### config.mk
export PLATFORM = asap7
export DESIGN_NAME = alu_seq
export DESIGN_NICKNAME = d
export VERILOG_FILES = /design/src/rtl/alu_seq.sv
export SDC_FILE = /design/constraint.sdc
export NUM_CORES = 1
export LEC_CHECK = 0
export BUFFER_PORTS_ARGS = -buffer_cell BUFx3_ASAP7_75t_R
export CAP_MARGIN = 30
export CORE_UTILIZATION = 40
export CORNER = TC
export CTS_CLUSTER_DIAMETER = 50
export DETAILED_ROUTE_END_ITERATION = 8
export GPL_ROUTABILITY_DRIVEN = 0
export PLACE_DENSITY = 0.67
export REMOVE_ABC_BUFFERS = 1
export SLEW_MARGIN = 20
export SYNTH_ARGS = -nofsm -noshare
export SYNTH_HDL_FRONTEND = slang
export SYNTH_SLANG_ARGS = --single-unit
### constraint.sdc
# times in ps, capacitances in fF
create_clock -name clk -period 630 [get_ports clk]
set_input_delay 63 -clock clk [delete_from_list [all_inputs] [get_ports clk]]
set_output_delay 63 -clock clk [all_outputs]
set_load 0.5 [all_outputs]
### src/rtl/alu_seq.sv
`default_nettype none
// +--------------------------------------------------------------------------+
// | alu_seq : registered accumulator ALU with start/busy/done handshake,     |
// |           WIDTH-cycle signed shift-add multiplier and status flags.      |
// | Option  : ALU_SATURATE_EN clamps overflowing results to the signed range.|
// | Rev 1.0 : initial release                                                |
// +--------------------------------------------------------------------------+
module alu_seq #(
  parameter int WIDTH = 12
) (
  input  logic             clk,
  input  logic             rst,
  input  logic             start,
  input  logic [WIDTH-1:0] a,
  input  logic [WIDTH-1:0] b,
  input  logic [2:0]       selectOp,
  output logic [WIDTH-1:0] dataOut,
  output logic             busy,
  output logic             done,
  output logic             zeroFlag,
  output logic             negFlag,
  output logic             ovfFlag
);

  localparam int CNT_W = $clog2(WIDTH + 1);
  localparam int PW    = 2 * WIDTH;
  localparam int MSB   = WIDTH - 1;

  localparam logic [2:0] c_OP_PASS = 3'd1;
  localparam logic [2:0] c_OP_ADD  = 3'd2;
  localparam logic [2:0] c_OP_SUB  = 3'd3;
  localparam logic [2:0] c_OP_MUL  = 3'd4;
  localparam logic [2:0] c_OP_INC  = 3'd5;

  localparam logic [WIDTH-1:0] c_ONE  = {{(WIDTH-1){1'b0}}, 1'b1};
  localparam logic [WIDTH-1:0] c_MAX  = {1'b0, {(WIDTH-1){1'b1}}};
  localparam logic [WIDTH:0]   c_XONE = {{WIDTH{1'b0}}, 1'b1};
  localparam logic [PW-1:0]    c_PONE = {{(PW-1){1'b0}}, 1'b1};

  if (WIDTH < 4) begin : g_width_check
    $error("alu_seq: WIDTH must be >= 4");
  end

  typedef enum logic [1:0] {
    S_IDLE = 2'd0,
    S_EXEC = 2'd1,
    S_MUL  = 2'd2,
    S_FIN  = 2'd3
  } state_t;

  state_t           r_state;
  logic [WIDTH-1:0] r_a;
  logic [WIDTH-1:0] r_b;
  logic [2:0]       r_op;
  logic             r_sign;
  logic [PW-1:0]    r_mcand;
  logic [WIDTH:0]   r_mplier;
  logic [PW-1:0]    r_acc;
  logic [CNT_W-1:0] r_cnt;

  logic [WIDTH:0]   w_a_ext;
  logic [WIDTH:0]   w_b_ext;
  logic [WIDTH:0]   w_a_mag;
  logic [WIDTH:0]   w_b_mag;
  logic [PW-1:0]    w_prod;
  logic [WIDTH:0]   w_prod_top;
  logic [WIDTH-1:0] w_res;
  logic             w_ovf;
  logic [WIDTH-1:0] w_out;

  // One extra bit so that |-2^(WIDTH-1)| is representable.
  assign w_a_ext = {a[MSB], a};
  assign w_b_ext = {b[MSB], b};
  assign w_a_mag = a[MSB] ? (~w_a_ext + c_XONE) : w_a_ext;
  assign w_b_mag = b[MSB] ? (~w_b_ext + c_XONE) : w_b_ext;

  assign w_prod     = r_sign ? (~r_acc + c_PONE) : r_acc;
  assign w_prod_top = w_prod[PW-1:WIDTH-1];

  always_comb begin
    w_res = '0;
    w_ovf = 1'b0;
    case (r_op)
      c_OP_PASS: w_res = r_b;
      c_OP_ADD: begin
        w_res = r_a + r_b;
        w_ovf = (r_a[MSB] == r_b[MSB]) && (w_res[MSB] != r_a[MSB]);
      end
      c_OP_SUB: begin
        w_res = r_a - r_b;
        w_ovf = (r_a[MSB] != r_b[MSB]) && (w_res[MSB] != r_a[MSB]);
      end
      c_OP_MUL: begin
        w_res = w_prod[WIDTH-1:0];
        // Fits the result range only if the top WIDTH+1 bits are a sign run.
        w_ovf = !((&w_prod_top) || !(|w_prod_top));
      end
      c_OP_INC: begin
        w_res = r_a + c_ONE;
        w_ovf = (r_a == c_MAX);
      end
      default: w_res = '0;
    endcase
  end

`ifdef ALU_SATURATE_EN
  logic w_true_neg;

  // Overflow only occurs on add/sub (sign of a), inc (positive) and mul.
  always_comb begin
    w_true_neg = 1'b0;
    if (r_op == c_OP_MUL) begin
      w_true_neg = r_sign;
    end else if (r_op != c_OP_INC) begin
      w_true_neg = r_a[MSB];
    end
  end

  assign w_out = w_ovf ? (w_true_neg ? ~c_MAX : c_MAX) : w_res;
`else
  assign w_out = w_res;
`endif

  always_ff @(posedge clk) begin
    if (rst) begin
      r_state  <= S_IDLE;
      dataOut  <= '0;
      busy     <= 1'b0;
      done     <= 1'b0;
      zeroFlag <= 1'b1;
      negFlag  <= 1'b0;
      ovfFlag  <= 1'b0;
      r_a      <= '0;
      r_b      <= '0;
      r_op     <= '0;
      r_sign   <= 1'b0;
      r_mcand  <= '0;
      r_mplier <= '0;
      r_acc    <= '0;
      r_cnt    <= '0;
    end else begin
      done <= 1'b0;
      case (r_state)
        S_IDLE: begin
          if (start) begin
            r_a  <= a;
            r_b  <= b;
            r_op <= selectOp;
            if (selectOp == c_OP_MUL) begin
              r_sign   <= a[MSB] ^ b[MSB];
              r_mcand  <= {{(WIDTH-1){1'b0}}, w_a_mag};
              r_mplier <= w_b_mag;
              r_acc    <= '0;
              r_cnt    <= CNT_W'(WIDTH);
              busy     <= 1'b1;
              r_state  <= S_MUL;
            end else begin
              r_state <= S_EXEC;
            end
          end
        end
        S_MUL: begin
          if (r_mplier[0]) begin
            r_acc <= r_acc + r_mcand;
          end
          r_mcand  <= r_mcand << 1;
          r_mplier <= r_mplier >> 1;
          r_cnt    <= r_cnt - CNT_W'(1);
          if (r_cnt == CNT_W'(1)) begin
            r_state <= S_FIN;
          end
        end
        S_EXEC, S_FIN: begin
          dataOut  <= w_out;
          zeroFlag <= (w_out == '0);
          negFlag  <= w_out[MSB];
          ovfFlag  <= w_ovf;
          done     <= 1'b1;
          busy     <= 1'b0;
          r_state  <= S_IDLE;
        end
        default: r_state <= S_IDLE;
      endcase
    end
  end

endmodule
`default_nettype wire
# == Yosys cells after proc, flatten, opt, wreduce, memory -nomap -nowiden ==
# Index checks and enable logic that the tools add are counted.
# totals
out_inout_bits,17
ff_bits,112
inputBits,30
# classes
n_reduce_logical,18
addsub,8
n_bitwise,4
muxes,26
eq_ne,19
# op_table
cell,count
$mux 24,6
$pmux 24 s2,2
$pmux 12 s5,1
$mux 13,4
$add 13x1->13 const B,2
$not 13->13,2
$pmux 13 s2,1
$add 24x1->24 const B,1
$add 24x24->24,1
$not 24->24,1
$reduce_and 13->1,1
$reduce_or 13->1,1
$add 12x1->12 const B,1
$add 12x12->12,1
$eq 12x11->1 const B,1
$logic_not 12->1,1
$sub 12x12->12,1
$eq 3x3->1 const B,3
$reduce_and 3->1,3
$mux 4,2
$ne 2x2->1 const B,4
$pmux 4 s2,1
$eq 3x2->1 const B,2
$mux 2,3
20 further kinds,29

# == Logic depth before layout (Yosys ltp) ==
# Gate-level depths: netlist of the first run.
# logic_depth
word_depth,8
mapped_depth,16
ltp_nobuf,16

# == Least setup slack after synthesis of the first run ==
# OpenSTA, ideal clock, no wires.
# synth_path
path_type,register to register
startpoint,register r_acc[0]
endpoint,register r_acc[21]
arrival_ps,458.8
synth_period_minus_slack_ps,476.7
path_stages_with_launch,16
slack_ps,153.3
path_buffers,1
path_cell_list,DFFHQNx1 > BUFx2 > OR2x2 > FAx1 > FAx1 > MAJx2 > OA221x2 > AO211x2 > AO21x1 > OA211x2 > OA22x2 > NAND2x1 > XNOR2x2 > OA21x2 > NOR2x1 > OA21x2
# synth_via
elab_chain_cells,3
# synth_rtl
item,line_no,text
from (decl),58,logic [PW-1:0] r_acc;
from (signal assigned),164,r_acc <= r_acc + r_mcand;
$add 24x24->24,164,
$mux 24,163,if (r_mplier[0]) begin
$pmux 24 s2,143,case (r_state)
# No other way between the ends. The select of a mux whose other input is x is not followed.
# A chain may end at the register's enable or synchronous reset.

# == Worst setup path after layout of the first run ==
# layout_path
startpoint,register r_a[0]
endpoint,register zeroFlag
# layout_via
elab_chain_cells,3
word_cells_on_any_way,5
classes_between,add/sub (3); mux (1); reduce/logical (1)
# layout_rtl
item,line_no,text
from (decl),52,logic [WIDTH-1:0] r_a;
from (signal assigned),133,r_a <= '0;
from (signal assigned),146,r_a <= a;
$add 12x1->12 (tied with other cells),99,w_res = r_a + c_ONE;
$pmux 12 s5 *,83,case (r_op)
$logic_not 12->1 *,175,zeroFlag <= (w_out == '0);
to (signal assigned),175,
to (decl),20,"output logic zeroFlag,"
# Mark *: on every way between the ends. The rest lies on a longest branch, timed or not.

==> results of run 1 <==
[registers in the layout, indices dropped and copies added (netlist names), 2 cells and up]
signal,flops
r_state,2
dataOut,12
r_b,12
r_op,3
r_acc,24
r_mcand,24
r_cnt,4
r_a,12
r_mplier,12
[where the power goes]
group / switching (W) / internal (W)
registers: 0.0000184 / 0.000218
logic: 0.0000574 / 0.0000679
clock network: 0.0000827 / 0.0000365
total: 0.000158 / 0.000322
[stage by stage]
stage / instance area [sq um] / hold slack (ps) / instances
2_1_floorplan: 124 / 54.8 / 968
3_3_place_gp: 132 / 57.1 / 1152
3_5_place_dp: 132 / 57.0 / 1152
4_1_cts: 134 / 12.7 / 1168
5_1_grt: 134 / 8.40 / 1168
6_report: 134 / 15.8 / 1168
[worst paths after layout]
check	from	slack (ps)	cells after the start	endpoint
worst max-delay path	r_a[0]	116	14	zeroFlag
worst min register to register	r_mplier[1]	56	1	r_mplier[1]
worst max register to register	r_a[0]	116	14	zeroFlag
worst min-delay path	selectOp[2]	16	2	r_op[2]
[routing by layer]
layer / track usage, % / vias to the layer above / routed length (um)
M7: 0 / - / 0
M6: 0 / 0 / 0
M5: 1.94 / 0 / 57
M4: 1.56 / 43 / 138
M3: 16.0 / 339 / 1300
M2: 17.9 / 5077 / 1080
M1: - / 3615 / -
[worst reg2reg max path: stages (launching register included)]
cell,delay [ps]
DFFHQNx1_ASAP7_75t_R,92
AND2x2_ASAP7_75t_R,37
FAx1_ASAP7_75t_R,23
INVx1_ASAP7_75t_R,22
FAx1_ASAP7_75t_R,27
XOR2x2_ASAP7_75t_R,43
AND2x2_ASAP7_75t_R,21
XNOR2x2_ASAP7_75t_R,34
AO222x2_ASAP7_75t_R,44
AOI211x1_ASAP7_75t_R,16
INVx1_ASAP7_75t_R,16
OR4x1_ASAP7_75t_R,37
OR5x1_ASAP7_75t_R,52
NOR3x1_ASAP7_75t_R,18
AO31x2_ASAP7_75t_R,22
[cells in the mapped netlist (all sizes together), types with 17 or more instances]
master and count:
OA211 74, AOI211 28, BUF 102, AO21 39, OAI21 17, OR3 60
DFFHQN 110, XOR2 37, AND3 48, XNOR2 69, NAND2 84, INV 92
MAJ 42, OR2 30, NOR2 28, OA21 50, AND2 52
[cells by family after synthesis]
kind of cell,after synthesis
compound gates,271
simple gates,342
buf+inv,194
flops,110
fa+ha+maj,47
xor+xnor,106
[layout make-up]
class | count | area share, %
tap | 132 | 2.86
inverter | 92 | 3.00
clock buffer | 10 | 0.770
timing repair buffer | 52 | 3.43
sequential | 110 | 23.9
multi-input combinational | 766 | 65.4
clock inverter | 6 | 0.705
==> run summary, run 1 <==
The top cell type by area accounts for 24.4% of the synthesized area. The setup skew after layout came out at 7.30 ps. The buffers inserted during post-CTS setup optimization was 0; the wire length per cell after detailed routing was 2.20 um. STA puts the critical path data arrival time at 576 ps. The final critical path time including I/O delays and setup was 514 ps. The flow ran to the end, and the final reports show no timing, DRC or antenna violations. The die extent in x was 20.1 um; the core region area was 322 sq um. Overall power consumption after layout is estimated at 0.000481 W. The number of buffers and inverters on the critical path is 2.

Clock tree synthesis inserted a total of 9 buffers. TritonCTS built the clock tree. In this run the vertical extent of the chip is 20.1 um. The most common cell after layout, fill and taps aside is DFFHQNx1_ASAP7_75t_R. The multi-input combinational cells in the finished layout cover a total of 87.9 sq um. The logs give 0 ps for the final total negative setup slack and 197 for the number of DRC markers in iteration 0. Prevailing post-synth register cell: DFFHQNx1_ASAP7_75t_R.

CTS placed an instance of BUFx4_ASAP7_75t_R at the clock tree root. The maximum resistive drop on vdd came out at 1.59 mV. The largest stage delay on the critical path was 92 ps; the initial standard-cell utilization of the core was 40.8%.

On the critical path the largest part of the delay comes from simple AND/OR/NAND/NOR gates. Fill cells in the final layout number 1,605. The critical path goes through AND2x2 -> FAx1 -> INVx1 -> FAx1 -> XOR2x2 -> AND2x2 -> XNOR2x2 -> AO222x2 -> AOI211x1 -> INVx1 -> OR4x1 -> OR5x1 -> NOR3x1 -> AO31x2. STA classifies the critical path startpoint as a flop. Counting distinct cell types in the post-synthesis netlist gives 41.

The H-tree generated during clock tree synthesis spans 3 levels. Total number of nets in the final design: 1,066. From synthesis to final layout, the design area changed by 2.15%. After clock tree synthesis, the clock-pin slew on the worst setup and hold paths is 37 ps. The post-synthesis share of cell area spent on xor and xnor gates came out at 12.9%. For the total number of vias, the log shows 9,074. In this run the worst path has a maximum fanout of 9. The first global-routing pass estimated 4090 um of wire. The min-delay analysis places its worst path in the category in -> reg. Summing the areas of all and, or, nand and nor instances in the mapped netlist gives 23.7% of the synthesized area.

In this run the cell area of the synthesized design comes to 132 sq um. After technology mapping, the gate count stands at 1,070. The clock passes through at most 2 buffers.

For the number of hold-slack violations in the final timing report, the log shows 0. Ranked by total cell area, the synthesized netlist is headed by DFFHQNx1_ASAP7_75t_R 24%, XNOR2x2_ASAP7_75t_R 8.4%, OA211x2_ASAP7_75t_R 6.6%, NAND2x1_ASAP7_75t_R 5.6%, BUFx2_ASAP7_75t_R 5.4%. Across every metal layer, demand over resource in global routing totals 7.72%. The flip-flop and latch count after synthesis works out to 110. Synthesis warning total: 1. I/O pin count: 47.

Summed over all nets, the half-perimeter wirelength after detailed placement is 1880 um. The tools report the number of global-route vias before repair as 8,293. Hold repair after CTS inserted 0 buffers. The critical path's slowest cell is DFFHQNx1_ASAP7_75t_R. The residual DRC count came out at 0. The pre-antenna-repair detailed-routing pass consisted of 4 iterations. Row generation in the floorplan step produced 66 rows.

The logs give 75 ps for the clock latency reported for the late side of the worst-skew pair and 0 for the total of endpoints with negative setup slack in the final report. The post-synthesis adder-cell area fraction came out at 4.96%. For this run the aggregate overflow at the end of global routing stands at 0. The run gives 121 ps as the worst setup slack after placement.

The antenna diode count is 0. The synthesized design spends more area on one cell type than any other, namely DFFHQNx1_ASAP7_75t_R. The detail route stage leaves a number of antenna-violating nets equal to 0. Share of async-settable or async-resettable flops after synthesis: 0%. Setup repair after global routing left no endpoint under its margin.

The power per cell area was 3580 nW/um^2. The count of buffers added on input and output ports is 46. For the pin with the worst max-slew slack, the measured transition is 197 ps. The quantity of gates resized following cts was 0; the largest net degree at the start of global routing was 55. Max-cap violations in this run came to 0. The fraction of the yosys area taken by sequential cells was 24.4%. Setup slack on the critical path of the routed design comes to 116 ps. The count of clock tree sinks was 110; the post-synthesis compound-gate area fraction was 25.2%.

The worst setup path is of the reg -> reg kind. The routed design has 2570 um of wire. STA classifies the critical path endpoint as a flop. In the layout the commonest cells are 110 x DFFHQNx1_ASAP7_75t_R, 91 x INVx1_ASAP7_75t_R, 84 x NAND2x1_ASAP7_75t_R.

The tools report the count of pins over their slew limit as 0. In the finished design, the share of the clock period the worst path needs comes to 81.5%. The full die area is 406 sq um, and the leakage component of the power is 127 nW. The data required time of the critical path is 693 ps.

The maximum frequency from static timing analysis was 1.95 GHz. After synthesis, the mean cell area works out to 0.123 sq um. In the final layout, flip-flops and latches occupy 32.1 sq um. The post-route netlist has 42.1% of its cells at a drive strength greater than 1. The worst slew margin relative to its limit was 38.5%; the final cell utilization of the core was 41.7%.

Combinational family with the most area after synthesis: compound AO/OA/AOI/OAI gates. The routed via count divided by cell count is 7.77.
No activity file was read; power rests on OpenSTA's default activity.
==> run 2: changes to the inputs <==
- PLACE_DENSITY: 0.67 -> 0.69
- clock period: 630 -> 430 ps (I/O delays scaled with it)
==> run 2 against run 1 <==
The run now ends with negative setup slack unresolved; largest power group unchanged; final cell count grew 9.8%; cell area grew 7.9%; total power grew 57%; largest cell class unchanged; clock power grew 71%; critical endpoint is now ovfFlag; via count grew 6.2%; flip-flop and latch count is the same; clock-buffer cell count grew 1.
==> run summary, run 2 (same netlist as run 1, synthesis figures left out) <==
The flow ran to the end, but the final reports show violations. The checks that failed: negative setup slack. The final critical path time including I/O delays and setup was 466 ps. Leaving out fill and tap cells, the most frequent cells in the layout are 137 x BUFx3_ASAP7_75t_R, 110 x DFFHQNx1_ASAP7_75t_R, 89 x INVx1_ASAP7_75t_R.

The number of max-cap violations is 0, and the total number of vias is 9,640. Maximum level of the CTS H-tree: 3. The tools report the standard cell area after detailed placement as 139 sq um. The floorplan has 66 rows. VDD sags by at most 2.74 mV. The data required time of the critical path is 488 ps.

The category of the worst setup path launch point is a flop. The run gives -35.6 ps as the final critical-path setup slack. Once the floorplan was initialized, standard cells occupied 40.8% of the core. The total number of nets in the final design came out at 1,181.

The maximum clock insertion buffer count was 2; the core region area was 322 sq um. The die covers 406 sq um. The clock drives 110 sinks.

The clock network burns 26.8% of the power. The area growth from synthesis to layout is 10.2%. The critical setup path kind was reg -> reg. Setup violations remaining at the end of the flow were counted as 14. After detailed routing, the average wire length per cell comes to 2.10 um. Overall power consumption: 0.000757 W. The first global-routing pass estimated 4290 um of wire. The library cell appearing most often on the critical path is INVx1_ASAP7_75t_R. Leaving out fill and tap cells, the most frequent cell in the layout is BUFx3_ASAP7_75t_R. The final total negative setup slack is -253 ps. The largest registers in the layout are r_acc (24), r_mcand (24). The tools report the antenna diode count as 0. Using the TritonRoute via totals, the vias-per-cell ratio works out to 7.51. After layout, the worst path uses 108% of the clock period. The tools report the maximum frequency from static timing analysis as 2.15 GHz. The residual DRC count was 0; the largest stage delay on the critical path was 60 ps. The TritonCTS buffer count was 9. The tightest hold margin is 11.1 ps. The net switching share of the total power was 31.5%. The number of hold-slack violations in the final timing report is 0. Path type of the worst min-delay path: in -> reg.

The number of global-route vias before repair came out at 8,852. The internal cell power is 0.000518 W. Walking the worst path, the cells encountered are INVx1 -> AND2x2 -> FAx1 -> INVx1 -> FAx1 -> INVx1 -> MAJx2 -> AO221x1 -> AO221x1 -> AO21x1 -> AND2x2 -> MAJx2 -> OR3x1 -> AO21x1 -> OAI21x1 -> OA211x2. The logs give 0 for the total global routing overflow and 44.4% for the sequential group share of total power. Of all nets on the critical path, the largest fanout is 2.

Input and output buffers added on the ports amount to 46. The logs give 524 ps for the arrival time at the worst endpoint and 146 nW for the leakage component of the power. Die extent in x: 20.1 um. For this run, the detailed router's first-pass iteration total came to 4. Once detail routing completed, the nets flagged for antenna violations numbered 0.

The number of DRC markers in iteration 0 was 206; the fraction of final layout cells sized beyond drive strength 1 was 48.2%. The critical path's slowest cell is DFFHQNx1_ASAP7_75t_R. Setup repair after global routing could not meet its margin everywhere. The run gives 75 ps as the clock latency reported for the late side of the worst-skew pair. Pin placement for this block handled 47 I/O pins.

For the pin with the worst max-slew slack, the measured transition is 218 ps. The tools report the count of pins over their slew limit as 0. The power per cell area is 5210 nW/um^2, and the clock-pin slew of the registers on the worst-case setup and hold paths is 35 ps. For this run, the total global-route usage over all layers was measured as 8.04%. At the placement stage, the worst setup path has a slack of -39.8 ps.

For this design the total switching power over the nets is 0.000239 W. The share of total power dissipated in combinational logic is 28.8%. The detailed placer's ending HPWL is 2010 um. Across the routed clock network, the largest skew measured is 8.16 ps. In this run the vertical extent of the chip is 20.1 um.

The tools report the type of element capturing the critical path as a flop. Cell at the root of the clock tree: BUFx4_ASAP7_75t_R. The largest net degree at the start of global routing is 55. The logs give 2690 um for the aggregate routed wire length and 31.8% for the worst slew margin relative to its limit. TritonCTS built the clock tree. For the final design instance area without fill, the log shows 145 sq um.
==> run 2: cell types whose count changed in the layout (fill, tap and decap cells not counted), moves of 2 or more <==
| cell | previous run | this run |
|---|---|---|
| BUFx2_ASAP7_75t_R | 0 | 25 |
| INVx2_ASAP7_75t_R | 1 | 3 |
| INVx1_ASAP7_75t_R | 91 | 89 |
| BUFx3_ASAP7_75t_R | 51 | 137 |
| INVx8_ASAP7_75t_R | 2 | 0 |
| BUFx6f_ASAP7_75t_R | 1 | 5 |
==> run 2: final cells by class <==
type / instances / area (sq um)
clock inverter: 5 / 1.05
clock buffer: 11 / 1.56
tap: 132 / 3.85
inverter: 92 / 4.07
multi-input combinational: 766 / 87.9
fill: 1551 / 177
sequential: 110 / 32.1
timing repair buffer: 167 / 14.5
==> run 2: worst paths after layout <==
check | start | endpoint | slack [ps] | cells after the start
hold reg to reg | r_mplier[2] | r_mplier[2] | 57 | 1
hold / removal | start | r_state[1] | 11 | 3
setup reg to reg | r_b[0] | ovfFlag | -36 | 16
setup / recovery | r_b[0] | ovfFlag | -36 | 16
==> run 2: through the flow <==
step                      std cells  utilization [%]
after detailed placement       1230             43.2
final                          1283             45.0
after floorplan                 968                -
after global placement         1230             43.2
after CTS                      1282             45.0
after global routing           1283             45.0
==> run 2: routing by layer <==
metal	vias up	GRT usage, %	wire [um]
M7	-	0	0
M6	0	0	0
M5	0	1.72	45
M4	36	1.58	154
M3	355	17.7	1410
M2	5404	17.7	1080
M1	3845	-	-
==> run 2: worst max-delay path, delay by kind of cell, from the launching register on <==
| kind | cells | cell delay, ps |
|---|---|---|
| simple gates | 3 | 75 |
| compound gates | 6 | 149 |
| flops | 1 | 60 |
| buf+inv | 3 | 45 |
| fa+ha+maj | 4 | 122 |
==> run 2: power groups by stage <==
| stage | logic [W] | clock network (W) | registers [W] |
|---|---|---|---|
| 2_1_floorplan | 0.000149 | 0 | 0.000358 |
| 3_3_place_gp | 0.000209 | 0 | 0.000349 |
| 3_5_place_dp | 0.000210 | 0 | 0.000349 |
| 4_1_cts | 0.000217 | 0.000206 | 0.000336 |
| 5_1_grt | 0.000227 | 0.000214 | 0.000337 |
| 6_report | 0.000218 | 0.000203 | 0.000336 |
==> run 2: timing repair <==
action / CTS / global route
endpoints found under the setup margin: 15 / 16
endpoints found under the hold margin: 25 / 0
resized for setup: 5 / 3
hold buffers: 25 / 0
setup buffers: 11 / 4
pin swaps: 45 / 28
==> run 3: changes to the inputs <==
- CORE_UTILIZATION: 40 -> 57
- PLACE_DENSITY: 0.69 -> 0.89
==> run 3 against run 2 <==
The flow still finishes with violations (negative setup slack); global-route usage up 2.7 points; register-to-register slack got worse by 3 ps; worst setup slack lost 3.1 ps; wire length decreased by 0.82%; cell area fell by 0.28%; die area shrank 27%; final cell count is 1.4% lower; combinational power hardly changed; utilization increased by 19 points; largest cell class unchanged; largest power group unchanged.
==> run summary, run 3 (same netlist as run 1, synthesis figures left out) <==
The tools report the cell at the root of the clock tree as BUFx4_ASAP7_75t_R. TritonCTS built the clock tree. The layout-stage area growth over the synthesis result came out at 9.94%. Before antenna repair, the detailed router went through 4 iterations. The leakage component of the power is 146 nW.

The launching point of the worst reg2reg path is r_mcand[0]. The number of cell rows is 55. In this run the count of I/O pins placed on the die edge is 47. The cell family with the largest share of critical-path delay is compound AO/OA/AOI/OAI gates. The total of endpoints with negative setup slack in the final report came out at 13. In the finished design, the share of the clock period the worst path needs comes to 109%.

Clock latency on the worst-skew pair, taken at its later pin, is 73 ps. The logs give 490 ps for the data required time of the critical path and 1,185 for the total number of nets in the final design. M3 is the most crowded layer.

The first global-routing pass estimated 4290 um of wire. The final layout contains routed wiring with a total length of 2670 um. The transition time at the pin with the least slew margin was 225 ps. Global routing used 24.1% of the available M3 tracks.

VDD sags by at most 2.16 mV. Number of global-route vias before repair: 9,068. The region available for standard cell placement spans 225 sq um. The largest stage delay on the critical path came out at 59 ps.

Leaving out fill and tap cells, the most frequent cells in the layout are 140 x BUFx3_ASAP7_75t_R, 110 x DFFHQNx1_ASAP7_75t_R, 89 x INVx1_ASAP7_75t_R. Walking the worst path, the cells encountered are OR2x2 -> FAx1 -> FAx1 -> MAJx2 -> OA221x2 -> AO211x2 -> AO21x1 -> OA211x2 -> OA22x2 -> NAND2x1 -> XNOR2x2 -> OA21x2 -> NOR2x1 -> OA21x2. For the internal cell power, the log shows 0.000495 W.

The min-delay analysis places its worst path in the category in -> reg. The flow ran to the end, but the final reports show violations. Of the total power, registers draw 45.7%. The H-tree was split into 3 levels. M4 capacity usage during global routing: 1.94%.

Max-cap violations in this run came to 0. The largest driver fanout on the critical path came out at 2. For this design the total switching power over the nets is 0.000238 W. The run gives -39 ps as the setup slack of the worst register-to-register path. Hold path startpoint: start. The number of antenna diodes in the final layout is 0. Data on the critical path arrives at its endpoint at 528 ps. The largest registers in the layout are r_acc (24), r_mcand (24). The number of hold-slack violations in the final timing report is 0, and the routed via count divided by cell count is 7.82. The worst register-to-register path has a depth of 14. In this run the power density over the cells is 5070 nW/um^2. The logs give 1,265 for the number of cells in the finished layout apart from fillers and 66 for the largest net degree at the start of global routing.

Port buffering added 46 buffers. The run gives 10.8% as the global router's overall resource usage. The clock network accounts for 24.5% of the total power.

The checks that failed: negative setup slack. Net switching is 32.5% of the power. The die extent in x is 17.2 um. The TritonCTS buffer count was 9. Along the worst hold path, the cell count comes to 3.

Once detailed placement completed, the half-perimeter wirelength came to 1920 um. The critical path's slowest cell is DFFHQNx1_ASAP7_75t_R. The logs give 23.6% for the M2 track demand over resource in global routing and 139 sq um for the standard cell area after detailed placement.

The library cell used most frequently in the layout, excluding fill and tap cells, is BUFx3_ASAP7_75t_R. The tools report the total global routing overflow as 0. Destination of the worst register-to-register timing path: r_acc[21]. The clock drives 110 sinks. For this run, design rule violations remaining after detail routing come to 0.

The final critical-path setup slack is -38.8 ps. Number of buffers and inverters on the critical path: 0. The clock passes through at most 2 buffers.

Type of element capturing the critical path: a flop. The routed layout has 9,886 vias. The worst slew margin relative to its limit was 29.6%. In this run, the number of DRC markers left after iteration 0 of detailed routing was 319. For the final database, setup skew stands at 6.66 ps.

The floorplan step defined a die boundary enclosing 296 sq um. The initial utilization of the core area, before any placement, comes to 58.6%. The number of placed cells counting well taps was 1,208; the share of power burned in combinational logic was 29.8%.

Timing would allow up to 2.13 GHz. The worst hold path endpoint was r_state[1]. Category of the worst setup path launch point: a flop. Clock-pin slew was measured on the worst setup and hold paths at 36 ps.

Of the cells placed in the final design, the portion with a size suffix greater than 1 is 48.4%. Counting I/O delays and the setup requirement, the final critical path takes 469 ps. The count of pins over their slew limit was 0. The critical setup path kind is reg -> reg. Setup repair after global routing could not meet its margin everywhere. The vertical extent of the die was 17.2 um; the number of antenna-violating nets in the routed design was 0. Once layout is done, the placed cells without fillers occupy 145 sq um.

Dividing the detail-routed wire length by the instance count gives 2.11 um.
run 3: changes by cell type in the layout (fill, tap and decap cells not counted), sizes merged:
cell / delta
BUF: +3
CKINVDC: +1
run 3: stage by stage:
stage	hold WS, ps	setup WS [ps]	setup TNS (ps)	util [%]	power [W]
floorplan	37.7	-255	-9266	-	0.000507
global placement	57.0	-29.7	-195	61.8	0.000555
detailed placement	58.0	-35.2	-274	61.8	0.000558
CTS	0.390	-36.1	-325	63.8	0.000728
global route	8.25	-50.6	-506	64.4	0.000752
finish	11.3	-38.8	-323	64.4	0.000734
run 3: worst register-to-register path, delay by kind of cell (launching register included):
kind            cells  stage delay (ps)
compound gates      7              195
flops               1               59
fa+ha+maj           3              112
simple gates        3               54
xor+xnor            1               37
run 3: power by group through the flow:
stage          combinational (W)  sequential, W  clock (W)
2_1_floorplan           0.000149       0.000358          0
3_3_place_gp            0.000207       0.000349          0
3_5_place_dp            0.000209       0.000349          0
4_1_cts                 0.000213       0.000336   0.000179
5_1_grt                 0.000227       0.000337   0.000188
6_report                0.000219       0.000336   0.000180
run 3: worst max-delay path by stage:
stage	startpoint	end	slack [ps]	depth (start not counted)
6_report	r_mcand[0]	r_acc[21]	-39	14
4_1_cts	r_mcand[0]	r_acc[21]	-36	14
5_1_grt	r_acc[0]	r_acc[21]	-51	14
3_3_place_gp	r_mcand[0]	r_acc[21]	-30	14
2_1_floorplan	r_state[0]	r_acc[12]	-255	8
3_5_place_dp	r_mcand[0]	r_acc[21]	-35	14
run 3: layout make-up:
cell class,instances,area [sq um]
clock buffers,10,1.12
clock inverters,6,1.31
inverters,92,4.07
repair buffers,171,14.9
flip-flops and latches,110,32.1
well taps,110,3.21
multi-input cells,766,87.9
fillers,1030,79.9
run 3: repair_timing:
action	CTS	global route
gates resized for setup	2	6
hold buffers	19	6
hold endpoints to repair	19	6
endpoints found under the setup margin	14	17
setup buffers	7	11
pin swaps	29	26
run 3: metal layers:
layer,wire [um],vias to the layer above
M7,0,-
M3,1430,636
M1,-,3853
M2,909,5334
M5,58,0
M6,0,0
M4,275,63
